File: src/rtl/traffic_pkg.sv
// Types and default thresholds shared by the congestion estimator and the
// traffic controller so both sides agree on the level encoding.
package traffic_pkg;

  typedef logic [1:0] level_t;

  typedef enum logic [1:0] {
    NORMAL   = 2'd0,
    FAILSAFE = 2'd1,
    RECOVER  = 2'd2
  } est_state_t;

  localparam int unsigned DEF_T1   = 10;
  localparam int unsigned DEF_T2   = 25;
  localparam int unsigned DEF_T3   = 45;
  localparam int unsigned DEF_HYST = 3;

  function automatic level_t classify_level(
    input logic [8:0] x,
    input logic [8:0] t1,
    input logic [8:0] t2,
    input logic [8:0] t3
  );
    level_t lvl;
    if (x >= t3) begin
      lvl = 2'd3;
    end else if (x >= t2) begin
      lvl = 2'd2;
    end else if (x >= t1) begin
      lvl = 2'd1;
    end else begin
      lvl = 2'd0;
    end
    return lvl;
  endfunction

endpackage

File: src/rtl/frame_watchdog.sv
// Frame watchdog: counts cycles between frame results, flags an expiry when a
// frame period passes without one, and tracks consecutive misses.
module frame_watchdog #(
  parameter int unsigned FRAME_CYCLES = 5000,
  parameter int unsigned MISS_LIMIT   = 3
) (
  input  logic       clk,
  input  logic       rst_n,
  input  logic       count_valid_i,
  input  logic       frame_err_i,
  output logic       expire_o,
  output logic       limit_hit_o,
  output logic [3:0] miss_count_o
);

  localparam int unsigned CW = $clog2(FRAME_CYCLES);
  localparam logic [CW-1:0] LAST_CNT = CW'(FRAME_CYCLES - 1);
  localparam logic [4:0] LIMIT = (MISS_LIMIT > 15) ? 5'd16 : 5'(MISS_LIMIT);

  logic [CW-1:0] cnt_q, cnt_d;
  logic [3:0]    miss_q, miss_d;
  logic          expire_s;
  logic          good_s;
  logic          bad_s;

  // Next-state for the cycle counter and the consecutive-miss counter.
  always_comb begin
    good_s   = count_valid_i && !frame_err_i;
    bad_s    = count_valid_i && frame_err_i;
    expire_s = (cnt_q == LAST_CNT) && !count_valid_i;

    // The cycle after a frame is already one elapsed cycle of the next period.
    if (count_valid_i) begin
      cnt_d = CW'(1);
    end else if (cnt_q == LAST_CNT) begin
      cnt_d = '0;
    end else begin
      cnt_d = cnt_q + CW'(1);
    end

    if (good_s) begin
      miss_d = 4'd0;
    end else if ((bad_s || expire_s) && (miss_q != 4'd15)) begin
      miss_d = miss_q + 4'd1;
    end else begin
      miss_d = miss_q;
    end
  end

  // Counter registers.
  always_ff @(posedge clk) begin
    if (!rst_n) begin
      cnt_q  <= '0;
      miss_q <= 4'd0;
    end else begin
      cnt_q  <= cnt_d;
      miss_q <= miss_d;
    end
  end

  assign expire_o     = expire_s;
  assign miss_count_o = miss_q;
  assign limit_hit_o  = ({1'b0, miss_q} >= LIMIT);

endmodule

File: src/rtl/congestion_estimator.sv
// Turns per-frame vehicle counts into a hysteretic congestion level and a
// fail-safe request driven by a frame watchdog.
module congestion_estimator
  import traffic_pkg::*;
#(
  parameter int unsigned FRAME_CYCLES   = 5000,
  parameter int unsigned T1             = DEF_T1,
  parameter int unsigned T2             = DEF_T2,
  parameter int unsigned T3             = DEF_T3,
  parameter int unsigned HYST           = DEF_HYST,
  parameter int unsigned MISS_LIMIT     = 3,
  parameter int unsigned RECOVER_FRAMES = 2
) (
  input  logic       clk,
  input  logic       rst_n,
  input  logic [7:0] vehicle_count,
  input  logic       count_valid,
  input  logic       frame_err,
  output level_t     congestion_level,
  output logic       level_valid,
  output logic       fail_safe_en,
  output logic [3:0] miss_count
);

  localparam logic [8:0] TH1      = 9'(T1);
  localparam logic [8:0] TH2      = 9'(T2);
  localparam logic [8:0] TH3      = 9'(T3);
  localparam logic [8:0] HYST9    = 9'(HYST);
  localparam logic [7:0] REC_LAST = 8'(RECOVER_FRAMES - 1);

  logic [3:0][7:0] hist_q;
  logic [9:0]      sum_q, sum_d;
  logic            s1_vld_q;
  level_t          level_q, level_d;
  logic            lvl_vld_q;
  est_state_t      st_q;
  logic [7:0]      rec_q;
  logic            fs_q;

  logic            good_s;
  logic            bad_s;
  logic [8:0]      avg_up_s;
  logic [8:0]      avg_dn_s;
  level_t          up_s;
  level_t          dn_s;
  logic            expire_s;
  logic            limit_hit_s;

  frame_watchdog #(
    .FRAME_CYCLES (FRAME_CYCLES),
    .MISS_LIMIT   (MISS_LIMIT)
  ) u_watchdog (
    .clk           (clk),
    .rst_n         (rst_n),
    .count_valid_i (count_valid),
    .frame_err_i   (frame_err),
    .expire_o      (expire_s),
    .limit_hit_o   (limit_hit_s),
    .miss_count_o  (miss_count)
  );

  // Running sum and hysteretic level decision.
  always_comb begin
    good_s   = count_valid && !frame_err;
    bad_s    = count_valid && frame_err;
    // sum_q always equals the sum of hist_q, so only the oldest entry leaves.
    sum_d    = sum_q - 10'(hist_q[3]) + 10'(vehicle_count);
    avg_up_s = {1'b0, sum_q[9:2]};
    avg_dn_s = {1'b0, sum_q[9:2]} + HYST9;
    up_s     = classify_level(avg_up_s, TH1, TH2, TH3);
    dn_s     = classify_level(avg_dn_s, TH1, TH2, TH3);
    if (up_s > level_q) begin
      level_d = up_s;
    end else if (dn_s < level_q) begin
      level_d = dn_s;
    end else begin
      level_d = level_q;
    end
  end

  // Two-stage pipeline: history/sum, then level with its valid pulse.
  always_ff @(posedge clk) begin
    if (!rst_n) begin
      hist_q    <= '0;
      sum_q     <= 10'd0;
      s1_vld_q  <= 1'b0;
      level_q   <= 2'd0;
      lvl_vld_q <= 1'b0;
    end else begin
      if (good_s) begin
        hist_q <= {hist_q[2:0], vehicle_count};
        sum_q  <= sum_d;
      end
      s1_vld_q <= good_s;
      if (s1_vld_q) begin
        level_q <= level_d;
      end
      lvl_vld_q <= s1_vld_q;
    end
  end

  // Fail-safe state machine with registered request output.
  always_ff @(posedge clk) begin
    if (!rst_n) begin
      st_q  <= NORMAL;
      rec_q <= 8'd0;
      fs_q  <= 1'b0;
    end else begin
      case (st_q)
        NORMAL: begin
          if (limit_hit_s) begin
            st_q <= FAILSAFE;
            fs_q <= 1'b1;
          end
        end
        FAILSAFE: begin
          if (good_s) begin
            if (REC_LAST == 8'd0) begin
              st_q <= NORMAL;
              fs_q <= 1'b0;
            end else begin
              st_q  <= RECOVER;
              rec_q <= 8'd1;
            end
          end
        end
        RECOVER: begin
          if (bad_s || expire_s) begin
            st_q  <= FAILSAFE;
            rec_q <= 8'd0;
          end else if (good_s) begin
            if (rec_q >= REC_LAST) begin
              st_q  <= NORMAL;
              rec_q <= 8'd0;
              fs_q  <= 1'b0;
            end else begin
              rec_q <= rec_q + 8'd1;
            end
          end
        end
        default: begin
          st_q  <= NORMAL;
          rec_q <= 8'd0;
          fs_q  <= 1'b0;
        end
      endcase
    end
  end

  assign congestion_level = level_q;
  assign level_valid      = lvl_vld_q;
  assign fail_safe_en     = fs_q;

endmodule

File: config.mk
export PLATFORM = ihp-sg13g2
export DESIGN_NAME = congestion_estimator
export DESIGN_NICKNAME = d
export VERILOG_FILES = /design/src/rtl/traffic_pkg.sv /design/src/rtl/frame_watchdog.sv /design/src/rtl/congestion_estimator.sv
export SDC_FILE = /design/constraint.sdc
export NUM_CORES = 1
export LEC_CHECK = 0
export ABC_CLOCK_PERIOD_IN_PS = 3500
export BUFFER_PORTS_ARGS = -buffer_cell sg13g2_buf_2
export CAP_MARGIN = 25
export CORE_MARGIN = 24
export CORE_UTILIZATION = 40
export DETAILED_ROUTE_END_ITERATION = 16
export GPL_TIMING_DRIVEN = 0
export HOLD_SLACK_MARGIN = 0.1
export PLACE_DENSITY = 0.65
export SLEW_MARGIN = 0
export SYNTH_ARGS = -nofsm -noshare
export SYNTH_HDL_FRONTEND = slang
export SYNTH_SLANG_ARGS = --single-unit
File: constraint.sdc
create_clock -name clk -period 3.5 [get_ports clk]
set_input_delay 0.175 -clock clk [delete_from_list [all_inputs] [get_ports clk]]
set_output_delay 0.175 -clock clk [all_outputs]
set_load 0.02 [all_outputs]
## Word-level counts from Yosys, hierarchy flattened

Cells that the tools add are included.

- Bits in registers: 74
- Output and inout port bits: 8
- Logic and storage cells: 85

- Add/subtract/negate cells: 6
- Order comparisons: 10
- Equal/unequal tests: 11
- Multiplexer cells: 26
- Bitwise operators: 3
- Reductions and logical operators: 15

Operators by type and width:

| operator | count |
|---|---|
| two-way mux 8 bit | 4 |
| one-hot mux 8 bit (3 select lines) | 1 |
| two-way mux 2 bit | 11 |
| adder 13 x 1 -> 13 bit, second input constant | 1 |
| == test 13 bit, second input constant | 1 |
| adder 10 x 8 -> 10 bit | 1 |
| != test 2 bit, second input constant | 5 |
| subtractor 10 x 8 -> 10 bit | 1 |
| adder 8 x 2 -> 9 bit, second input constant | 1 |
| greater-or-equal comparator 9 x 4 -> 1 bit, second input constant | 1 |
| greater-or-equal comparator 9 x 5 -> 1 bit, second input constant | 1 |
| greater-or-equal comparator 9 x 6 -> 1 bit, second input constant | 1 |
| adder 8 x 1 -> 8 bit, second input constant | 1 |
| greater-or-equal comparator 8 x 1 -> 1 bit, second input constant | 1 |
| greater-or-equal comparator 8 x 4 -> 1 bit, second input constant | 1 |
| greater-or-equal comparator 8 x 5 -> 1 bit, second input constant | 1 |
| greater-or-equal comparator 8 x 6 -> 1 bit, second input constant | 1 |
| two-way mux 1 bit | 8 |
| != test 3 x 2 -> 1 bit, second input constant | 2 |
| one-hot mux 2 bit (3 select lines) | 1 |
| AND reduction 5 bit | 1 |
| adder 4 x 1 -> 4 bit, second input constant | 1 |
| greater-or-equal comparator 4 x 2 -> 1 bit, second input constant | 1 |
| logical AND 1 bit | 4 |
| 16 further kinds | 19 |

## Logic depth before layout (Yosys ltp)

Gate-level depths: netlist (run 1).

- Word-level depth: 8
- Mapped depth: 16
- Gate-level depth less buffers: 12

## Hierarchy

Synthesis (run 1) repeated with hierarchy kept, for this count alone.

- Cells, all modules: 542
- Area, all modules: 7622.1 µm²

By module, submodules not included:

| module | instances | cells each | area an instance (µm²) |
|---|---|---|---|
| congestion_estimator | 1 | 436 | 5936.6 |
| frame_watchdog | 1 | 106 | 1685.5 |

## Worst setup path before layout (run 1)

Ideal clock, no wire load.

- Path kind: input-to-reg
- Start point: input vehicle_count[1]
- End point: register sum_q[9]
- Library setup time: 0.122 ns
- Arrival time: 1.964 ns
- Data required time: 3.378 ns
- Slack: 1.415 ns
- Stages on the path: 15
- Cells stage by stage: buf_8 xnor2_1 xnor2_1 a221oi_1 a21o_1 buf_8 and4_1 nor4_2 and2_2 a221oi_1 buf_4 a21o_1 nand4_1 o21ai_1 mux2_1

- Word-level cells in the longest chain between the ends: 1

Ends and longest elaborated chain:

| item | line | source |
|---|---|---|
| start, declared | congestion_estimator.sv:16 | `input logic [7:0] vehicle_count,` |
| adder 10 x 8 -> 10 bit | congestion_estimator.sv:67 | `sum_d = sum_q - 10'(hist_q[3]) + 10'(vehicle_count);` |
| end signal, assigned | congestion_estimator.sv:92 | `sum_q <= sum_d;` |
| end, declared | congestion_estimator.sv:32 | `logic [9:0] sum_q, sum_d;` |

No other way between the ends.
A chain may end at the register's enable or synchronous reset.

## Worst setup path after layout (run 1)

- Start point: input vehicle_count[1]
- End point: register sum_q[8]

Same word-level chain as after synthesis.

==> summary.txt, run 1 <==
Status: finished with violations
Failing checks: fanout limit
Least-Margin Pin Slew: 327 ps
Max Clock Freq: 384 MHz
Max VDD drop: 9140 µV
Core Region: 19000 µm²
Initial DRT Pass Iterations: 4
Initial drt markers: 312
Cell Area, Synth: 7810 µm²
Fill count: 1119
Setup bufs post-CTS: 0
Layout Nets: 696
RSZ-0062 raised after global routing: no
Critical Path AT: 2760 ps
Root buffer cell: buf_8
Clock slew seen by the registers of the worst setup and hold paths: 30 ps
Max-slew headroom: 0.870
CTS max path bufs: 2
Vias in the first global route: 3868
DRC viols: 0
Ant diodes: 0
CTS tree: built
Vias per cell: 5.73
TritonCTS Buffers: 17
Avg Cell Area, Syn: 14.1 µm²
Pwr Density: 245 nW/µm²
Max-slew violation count: 0
CP Max Fanout: 8
Routed vias: 3980
Fin cells: 695
Wirelength per Cell: 20.6 µm
Hold Path Class: in -> reg
DRT Wirelength: 14.3 mm
Yosys cell types: 35
Clock period minus worst slack: 2610 ps
Die Width: 188 µm
Antenna violations before repair: 0
Post-detailed-placement half-perimeter wirelength: 11.2 mm
Commonest non-fill, non-tap cell in the layout: nand2_1
Post-synthesis sequential area ratio: 0.420
DP Cell Count: 661
Final setup TNS: 0 ps
DRT antenna net count: 0
FF+latch count, synth: 67
# setup viols final: 0
Initial core utilization: 0.411
Clock sinks: 67
Most frequent cells in the layout: nand2_1 (98), dfrbpq_1 (67), tiehi (67)
Clock Latency Late Sink: 290 ps
WS Path Type: in -> reg
P_leak: 0.639 µW
Ys Warns: 1
Largest net degree at the start of global routing: 17
I/O Buffers: 14
Period utilization: 0.745
Area Overhead vs Synth: 21.7%
Util after Layout: 0.500
First-pass GRT wire length: 23.7 mm
Hold Vio Cnt, Final: 0
CTS resizes: 0
Tapcell Cnt: 0
Max_cap viols: 0
Max-fanout violation count: 1
Die H: 188 µm
Grt total ovfl: 0
Die Area: 35300 µm²
Worst endpoint required time: 3650 ps
Syn Inst Count: 553
CP Launch Type: input pin
Clock skew: 6.04 ps
FP Rows: 36
GPL Wtd Cong: 0.465
IO Count: 20
GRT Total Usage: 0.0568
H-tree depth: 4
Share of layout cells above drive strength 1: 0.0705
CP endpoint kind: flop
-- synthesized netlist by cell type --
cell / instances / share of area
o21ai_1: 31 / 0.036
nor3_2: 1 / 0.0021
and3_1: 2 / 0.0033
or2_1: 3 / 0.0035
nor2_1: 58 / 0.054
a22oi_1: 4 / 0.0056
xor2_1: 13 / 0.024
a221oi_1: 11 / 0.020
nor3_1: 8 / 0.0093
nor4_1: 4 / 0.0056
dfrbpq_1: 67 / 0.42
buf_4: 1 / 0.0019
nor4_2: 1 / 0.0028
buf_1: 32 / 0.030
nor2b_2: 2 / 0.0033
nand4_1: 5 / 0.0070
a21o_1: 12 / 0.020
and4_1: 2 / 0.0037
nand2b_1: 19 / 0.022
a21oi_2: 4 / 0.0074
nand3_1: 22 / 0.026
or3_1: 3 / 0.0049
buf_2: 5 / 0.0058
nor2b_1: 11 / 0.013
xnor2_1: 27 / 0.050
buf_8: 3 / 0.0091
a21oi_1: 66 / 0.077
or4_1: 1 / 0.0019
inv_1: 18 / 0.013
mux2_1: 4 / 0.0093
and2_2: 1 / 0.0014
tiehi: 1 / 0.00093
nand2_1: 98 / 0.091
nand3b_1: 4 / 0.0065
and2_1: 9 / 0.010
-- flip-flops by register name, indices dropped and copies added, names as in the netlist --
register,count
u_watchdog.cnt_q,13
s1_vld_q,1
hist_q,32
fail_safe_en,1
st_q,2
congestion_level,2
u_watchdog.miss_count_o,4
sum_q,10
rec_q,1
level_valid,1
-- area by class of cell --
cell class | count | area, µm² | area share
Buffer | 41 | 363 | 0.0382
Clock buffer | 17 | 749 | 0.0788
Clock inverter | 13 | 70.8 | 0.00744
Inverter | 18 | 98.0 | 0.0103
Multi-Input combinational cell | 426 | 4060 | 0.427
Sequential cell | 67 | 3280 | 0.345
Tie cell | 67 | 486 | 0.0511
Timing Repair Buffer | 46 | 396 | 0.0416
-- where the power goes --
| part | internal (µW) | switching, µW | total (µW) |
|---|---|---|---|
| clock network | 694 | 286 | 981 |
| registers | 1070 | 9.83 | 1080 |
| logic | 111 | 162 | 273 |
-- final timing paths --
| path | startpoint | to | slack, ps | cells past startpoint |
|---|---|---|---|---|
| setup reg to reg | sum_q[2]$_SDFFE_PN0P_ | sum_q[8]$_SDFFE_PN0P_ | 900 | 18 |
| hold reg to reg | hist_q[23]$_SDFFE_PN0P_ | hist_q[31]$_SDFFE_PN0P_ | 290 | 2 |
| hold / removal | vehicle_count[4] | hist_q[4]$_SDFFE_PN0P_ | 120 | 3 |
| setup / recovery | vehicle_count[1] | sum_q[8]$_SDFFE_PN0P_ | 890 | 18 |
-- cells by family (layout without fill, tap and decap cells) --
logic type | Yosys count | after routing | share of synthesized area
DFF | 67 | 67 | 0.420
buffers and inverters | 59 | 135 | 0.0590
xor gates and xnor gates | 40 | 40 | 0.0743
AOI/OAI and AO/OA | 128 | 128 | 0.166
and+or+nand+nor | 254 | 254 | 0.271
muxes | 4 | 4 | 0.00929
other | 1 | 67 | 0.000929
-- critical path: stages --
cell           delay [ps]
dlygate4sd3_1         380
buf_8                  90
xnor2_1               130
xnor2_1               110
a221oi_1              200
a21o_1                180
buf_8                  90
and4_1                160
nor4_2                 60
and2_2                110
a221oi_1              200
buf_4                 180
buf_8                  80
buf_1                 170
nor4_1                100
nor3_2                100
nand3_1               100
a221oi_1              160
-- through the flow --
stage	total power [µW]	setup WS (ps)	instance area (µm²)	hold WS (ps)
global placement	1330	1230	8420	279
floorplan	1290	1410	8290	273
global route	2410	702	9510	130
detailed placement	1350	939	8620	280
CTS	2340	931	9510	122
finish	2330	893	9510	123
-- repair_timing --
item | 4_1_cts | 5_1_grt
endpoints found under the hold margin | 4 | 0
hold buffers | 4 | 0
endpoints found under the setup margin | 0 | 0
-- metal layers --
metal   up-vias  routed length [µm]  GRT usage
Metal5        -                   2          0
Metal4        2                 549   0.000749
Metal3      130                5740     0.0820
Metal2     1726                8050      0.153
Metal1     2122                   -          -
(Power assumes the default switching activity.)
==> run 2, diff against run 1 <==
Settings changed: ABC_CLOCK_PERIOD_IN_PS 3500 to 2500.
Clock period 3.5 ns to 2.5 ns, I/O delays scaled along.
==> summary.txt, run 2 (synthesis results as in run 1) <==
Initial core utilization: 0.411 (unchanged)
Worst endpoint required time: 2650 ps (-1000 ps)
Layout Nets: 710 (+2.0%)
Net Sw Power: 651 µW (+42%)
Routed vias: 4042 (+1.6%)
CTS max path bufs: 2 (unchanged)
GPL Wtd Cong: 0.465 (unchanged)
CP Launch Type: flop
GRT Total Usage: 0.0567 (-0.0000820)
Placed Area: 8620 µm² (unchanged)
Buf/Inv on CP: 4 (-2)
Core Region: 19000 µm² (unchanged)
Die Area: 35300 µm² (unchanged)
Critical path launch point: hist_q[24]$_SDFFE_PN0P_
Number of cells on the critical path: 16 (-2)
DRC viols: 0 (unchanged)
# setup viols final: 0 (unchanged)
Max-slew violation count: 0 (unchanged)
Clock skew: 6.12 ps (+0.0762 ps)
Share of layout cells above drive strength 1: 0.0790 (+0.00848)
Clock Latency Late Sink: 290 ps (about the same)
Ant diodes: 0 (unchanged)
Largest Register: hist_q
DRT antenna net count: 0 (unchanged)
TritonCTS Buffers: 17 (unchanged)
Cell Chain, Critical Path: nand2b_1, o21ai_1, a221oi_1, a221oi_1, nand3_1, buf_1, a21oi_2, o21ai_1, a221oi_1, buf_4, buf_8, buf_8, a21oi_2, nor3_2, nand3_1, a221oi_1
IO Count: 20 (unchanged)
Antenna violations before repair: 0 (unchanged)
I/O Buffers: 14 (unchanged)
Pwr Density: 341 nW/µm² (+39%)
R2r endpoint: sum_q[8]$_SDFFE_PN0P_
Tapcell Cnt: 0 (unchanged)
Root buffer cell: buf_8
Fill count: 1111 (-0.71%)
Most used cell, CP: a221oi_1
Initial drt markers: 355 (+14%)
Area Overhead vs Synth: 23.9%
Int Power: 2650 µW (+42%)
Reg2Reg Depth: 16 (-2)
CP endpoint kind: flop
Final non-filler cell area: 9680 µm² (+1.8%)
P_leak: 0.631 µW (-1.4%)
WS Path Type: reg -> reg
CP Capture Point: sum_q[8]$_SDFFE_PN0P_
Max VDD drop: 17200 µV (+89%)
Max Clock Freq: 426 MHz
Grt total ovfl: 0 (unchanged)
Die H: 188 µm (unchanged)
Critical path's largest stage delay: 210 ps (-170 ps)
Die Width: 188 µm (unchanged)
Clock slew seen by the registers of the worst setup and hold paths: 30 ps (about the same)
Status: finished with violations
Register area: 3280 µm² (about the same)
Regs by FF count: hist_q (32), u_watchdog.cnt_q (13), sum_q (10)
Wire length on Metal3: 5.78 mm (+0.63%)
Clk pwr share: 0.416 (-0.005)
Failing checks: fanout limit
Post-detailed-placement half-perimeter wirelength: 11.2 mm (unchanged)
Sw Share: 0.197 (+0.000640)
CP Max Fanout: 8 (unchanged)
Largest net degree at the start of global routing: 17 (unchanged)
Max-slew headroom: 0.884 (+0.0145)
FF-to-FF setup slack: 150 ps (-750 ps)
Max_cap viols: 0 (unchanged)
DRT Metal2 WL: 8.10 mm (+0.61%)
Period utilization: 0.940
Wirelength per Cell: 20.6 µm (about the same)
Max FFs per register: 32 (unchanged)
Vias per cell: 5.70 (-0.45%)
CTS tree: built
Multi-input logic area: 4080 µm² (+0.31%)
H-tree depth: 4 (unchanged)
Critical Path AT: 2500 ps (-260 ps)
DRT Wirelength: 14.6 mm (+2.0%)
First-pass GRT wire length: 23.7 mm (about the same)
Hold Vio Cnt, Final: 0 (unchanged)
Commonest non-fill, non-tap cell in the layout: nand2_1
Vias in the first global route: 3877 (+0.23%)
Clock sinks: 67 (unchanged)
Most frequent cells in the layout: nand2_1 (97), buf_1 (68), tiehi (67)
Final setup TNS: 0 ps (unchanged)
Least-Margin Pin Slew: 291 ps (-36.4 ps)
Comb power frac: 0.127 (+0.010)
Reg power frac: 0.457 (-0.005)
Crit-path slowest cell: dfrbpq_1
DR WL Metal4: 749 µm (+36%)
Clock period minus worst slack: 2350 ps
Max-fanout violation count: 1 (unchanged)
Reg2reg start: hist_q[24]$_SDFFE_PN0P_
Util after Layout: 0.509 (+0.00916)
Largest delay share family, worst path: compound AO/OA/AOI/OAI gates
Total power: 3300 µW (+42%)
Initial DRT Pass Iterations: 4 (unchanged)
FP Rows: 36 (unchanged)
Hold Path Class: in -> reg
## run 2: what timing repair did
action,in CTS,in global routing
cloned,0,0
pin swaps,0,17
resized for setup,1,11
setup buffers,0,12
hold buffers,7,0
endpoints found under the hold margin,9,0
setup endpoints to repair,1,3
## run 2: cell type report
| class | instances | share of cell area |
|---|---|---|
| multi-input cells | 426 | 0.421 |
| inverters | 18 | 0.0101 |
| repair buffers | 60 | 0.0573 |
| clock buffers | 17 | 0.0774 |
| clock inverters | 13 | 0.00731 |
| flip-flops and latches | 67 | 0.339 |
| plain buffers | 41 | 0.0375 |
| tie cells | 67 | 0.0502 |
## run 2: power groups by stage
stage	Sequential, µW	Clock [µW]	Combinational (µW)
6_report	1510	1370	419
5_1_grt	1510	1450	463
4_1_cts	1510	1400	382
3_5_place_dp	1520	0	372
3_3_place_gp	1520	0	347
2_1_floorplan	1520	0	282
## run 2: worst min path at each step
| stage | start | endpoint | slack [ps] | cells past startpoint |
|---|---|---|---|---|
| 2_1_floorplan | vehicle_count[2] | hist_q[2]$_SDFFE_PN0P_ | 230 | 2 |
| 3_3_place_gp | hist_q[11]$_SDFFE_PN0P_ | hist_q[19]$_SDFFE_PN0P_ | 280 | 2 |
| 3_5_place_dp | hist_q[9]$_SDFFE_PN0P_ | hist_q[17]$_SDFFE_PN0P_ | 280 | 2 |
| 4_1_cts | vehicle_count[0] | sum_q[0]$_SDFFE_PN0P_ | 120 | 5 |
| 5_1_grt | vehicle_count[0] | sum_q[0]$_SDFFE_PN0P_ | 130 | 5 |
| 6_report | vehicle_count[0] | sum_q[0]$_SDFFE_PN0P_ | 130 | 5 |
## run 2: worst reg2reg max path, delay by kind of cell (launching register included)
kind	cells	stage delay, ps
AO/OA/AOI/OAI	8	1010
buffers and inverters	4	420
flip-flops	1	210
AND/OR/NAND/NOR	4	550
## run 2: routing by layer
| metal | up-vias | share of wire | GRT usage |
|---|---|---|---|
| Metal3 | 138 | 0.40 | 0.0819 |
| Metal4 | 0 | 0.051 | 0.000749 |
| Metal2 | 1757 | 0.55 | 0.152 |
| Metal1 | 2147 | - | - |
| Metal5 | - | 0 | 0 |
## run 2: through the flow
stage	hold slack, ps	setup slack (ps)	instances
floorplan	231	465	619
global placement	279	237	633
detailed placement	280	-24.0	661
CTS	116	15.3	698
global route	134	-7.27	709
finish	134	151	709
==> run 3, diff against run 2 <==
Settings changed: CELL_PAD_IN_SITES_DETAIL_PLACEMENT set to 1, CELL_PAD_IN_SITES_GLOBAL_PLACEMENT set to 1, CTS_BUF_LIST set to sg13g2_buf_8, GPL_ROUTABILITY_DRIVEN set to 0, PLACE_DENSITY 0.65 to 0.77.
==> summary.txt, run 3 (synthesis results as in run 1) <==
Status: finished with violations
Failing checks: fanout limit
Reg2reg start: hist_q[25]$_SDFFE_PN0P_
Layout Nets: 709 (-0.14%)
Total power: 2750 µW (-17%)
Regs by FF count: hist_q (32), u_watchdog.cnt_q (13), sum_q (10)
DRC viols: 0 (unchanged)
Crit-path slowest cell: a221oi_1
TritonCTS Buffers: 17 (unchanged)
Sw Share: 0.210 (+0.0130)
Clock sinks: 67 (unchanged)
Initial DRT Pass Iterations: 4 (unchanged)
Largest Register: hist_q
Max VDD drop: 5880 µV (-66%)
Clock skew: 3.44 ps (-2.67 ps)
Clock Latency Late Sink: 230 ps (-60 ps)
Max FFs per register: 32 (unchanged)
WS Path Type: reg -> reg
Multi-input logic area: 4090 µm² (+0.31%)
Hold path start: count_valid
H-tree depth: 4 (unchanged)
Pwr Density: 297 nW/µm² (-13%)
Comb power frac: 0.151 (+0.024)
CTS max path bufs: 2 (unchanged)
Initial core utilization: 0.411 (unchanged)
Clock period minus worst slack: 2360 ps (+13.6 ps)
Placed Area: 8620 µm² (unchanged)
DP Worst Slack: -90.1 ps (-66.2 ps)
Reg2Reg Depth: 15 (-1)
Commonest non-fill, non-tap cell in the layout: nand2_1
Max-slew headroom: 0.877 (-0.00681)
Least-Margin Pin Slew: 308 ps (+17.1 ps)
I/O Buffers: 14 (unchanged)
FP Rows: 36 (unchanged)
Area Overhead vs Synth: 18.9%
GRT Total Usage: 0.0633 (+0.00662)
Hold path depth: 3 (-2)
CTS tree: built
Register area: 3290 µm² (about the same)
Min-Delay Endpoint: u_watchdog.cnt_q[0]$_SDFF_PN0_
Buf/Inv on CP: 3 (-1)
# setup viols final: 0 (unchanged)
DRT Wirelength: 16.4 mm (+12%)
Grt total ovfl: 0 (unchanged)
DRT antenna net count: 0 (unchanged)
Max-fanout violation count: 1 (unchanged)
Vias per cell: 5.70 (about the same)
Max-slew violation count: 0 (unchanged)
Share of layout cells above drive strength 1: 0.0819 (+0.00294)
Net Sw Power: 579 µW (-11%)
IO Count: 20 (unchanged)
Routed vias: 4039 (-0.074%)
FF-to-FF setup slack: 140 ps (about the same)
R2r endpoint: sum_q[9]$_SDFFE_PN0P_
Largest net degree at the start of global routing: 17 (unchanged)
CP Max Fanout: 5 (-3)
Core Region: 19000 µm² (unchanged)
Hold Path Class: in -> reg
Most frequent cells in the layout: nand2_1 (98), buf_1 (73), tiehi (67)
Clock slew seen by the registers of the worst setup and hold paths: 30 ps (about the same)
Worst endpoint required time: 2610 ps (-40 ps)
Critical Path AT: 2480 ps (-20 ps)
Root buffer cell: buf_8
Int Power: 2170 µW (-18%)
CP endpoint kind: flop
Ant diodes: 0 (unchanged)
Fill count: 1414 (+27%)
Wirelength per Cell: 23.1 µm (+12%)
Hold Vio Cnt, Final: 0 (unchanged)
Vias in the first global route: 4156 (+7.2%)
Tapcell Cnt: 0 (unchanged)
First-pass GRT wire length: 26.3 mm (+11%)
Reg power frac: 0.547 (+0.090)
Critical path's largest stage delay: 230 ps (+20 ps)
Final worst setup slack: 137 ps (-13.6 ps)
Largest delay share family, worst path: compound AO/OA/AOI/OAI gates
Initial drt markers: 209 (-41%)
Cell Chain, Critical Path: xnor2_1, xnor2_1, a221oi_1, a21o_1, buf_8, and4_1, nor4_2, a21o_1, a221oi_1, buf_4, buf_1, or4_1, nand3b_1, o21ai_1, mux2_1
Post-detailed-placement half-perimeter wirelength: 12.8 mm (+15%)
Antenna violations before repair: 0 (unchanged)
Max Clock Freq: 423 MHz (-0.58%)
CP Launch Type: flop
P_leak: 0.568 µW (-9.9%)
Final non-filler cell area: 9290 µm² (-4.1%)
Period utilization: 0.945 (+0.00545)
Util after Layout: 0.489 (-0.0208)
Die Width: 188 µm (unchanged)
Max_cap viols: 0 (unchanged)
Clk pwr share: 0.302 (-0.114)
Die H: 188 µm (unchanged)
Die Area: 35300 µm² (unchanged)
## run 3: cell count changes in the layout (fill, tap and decap cells not counted), sizes merged
cell	before	now
dlygate4sd3	5	1
buf	111	116
dlygate4sd2	2	0
## run 3: power groups by stage
stage	clock (µW)	combinational, µW	sequential [µW]
5_1_grt	891	463	1510
2_1_floorplan	0	282	1520
4_1_cts	847	392	1510
3_3_place_gp	0	354	1520
6_report	832	415	1510
3_5_place_dp	0	384	1520
## run 3: worst max path at each step
stage	start	to	slack, ps	cells past startpoint
floorplan	vehicle_count[1]	sum_q[9]$_SDFFE_PN0P_	460	15
global placement	hist_q[25]$_SDFFE_PN0P_	sum_q[9]$_SDFFE_PN0P_	140	14
detailed placement	sum_q[2]$_SDFFE_PN0P_	sum_q[8]$_SDFFE_PN0P_	-90	18
CTS	hist_q[26]$_SDFFE_PN0P_	sum_q[9]$_SDFFE_PN0P_	7	16
global route	hist_q[25]$_SDFFE_PN0P_	sum_q[9]$_SDFFE_PN0P_	-20	17
finish	hist_q[25]$_SDFFE_PN0P_	sum_q[9]$_SDFFE_PN0P_	140	15
## run 3: worst register-to-register path: stages (launching register included)
cell,delay (ps)
dfrbpq_2,200
xnor2_1,130
xnor2_1,110
a221oi_1,230
a21o_1,190
buf_8,80
and4_1,160
nor4_2,60
a21o_1,110
a221oi_1,170
buf_4,160
buf_1,80
or4_1,100
nand3b_1,120
o21ai_1,160
mux2_1,190
## run 3: area by class of cell
class / instances / area share
multi-input combinational: 426 / 0.440
sequential: 67 / 0.354
timing repair buffer: 59 / 0.0526
tie: 67 / 0.0524
clock buffer: 17 / 0.0432
buffer: 41 / 0.0397
inverter: 18 / 0.0106
clock inverter: 13 / 0.00762
## run 3: what timing repair did
action                     4_1_cts  5_1_grt
hold buffers                     1        0
resized for setup                2       11
setup endpoints to repair        2        3
hold endpoints to repair         1        0
pin swaps                        1       14
setup buffers                    2       14
## run 3: per-stage QoR
step                      std cells  hold WS (ps)  setup TNS [ps]
final                           708           119               0
after global routing            708           118           -16.8
after CTS                       694           109               0
after detailed placement        661           286            -119
after global placement          633           278               0
after floorplan                 619           231               0
## run 3: layer usage
metal | routed length [µm] | part of all wire | global-route usage
Metal5 | 0 | 0 | 0
Metal3 | 6350 | 0.39 | 0.0894
Metal4 | 317 | 0.019 | 0
Metal2 | 9700 | 0.59 | 0.174
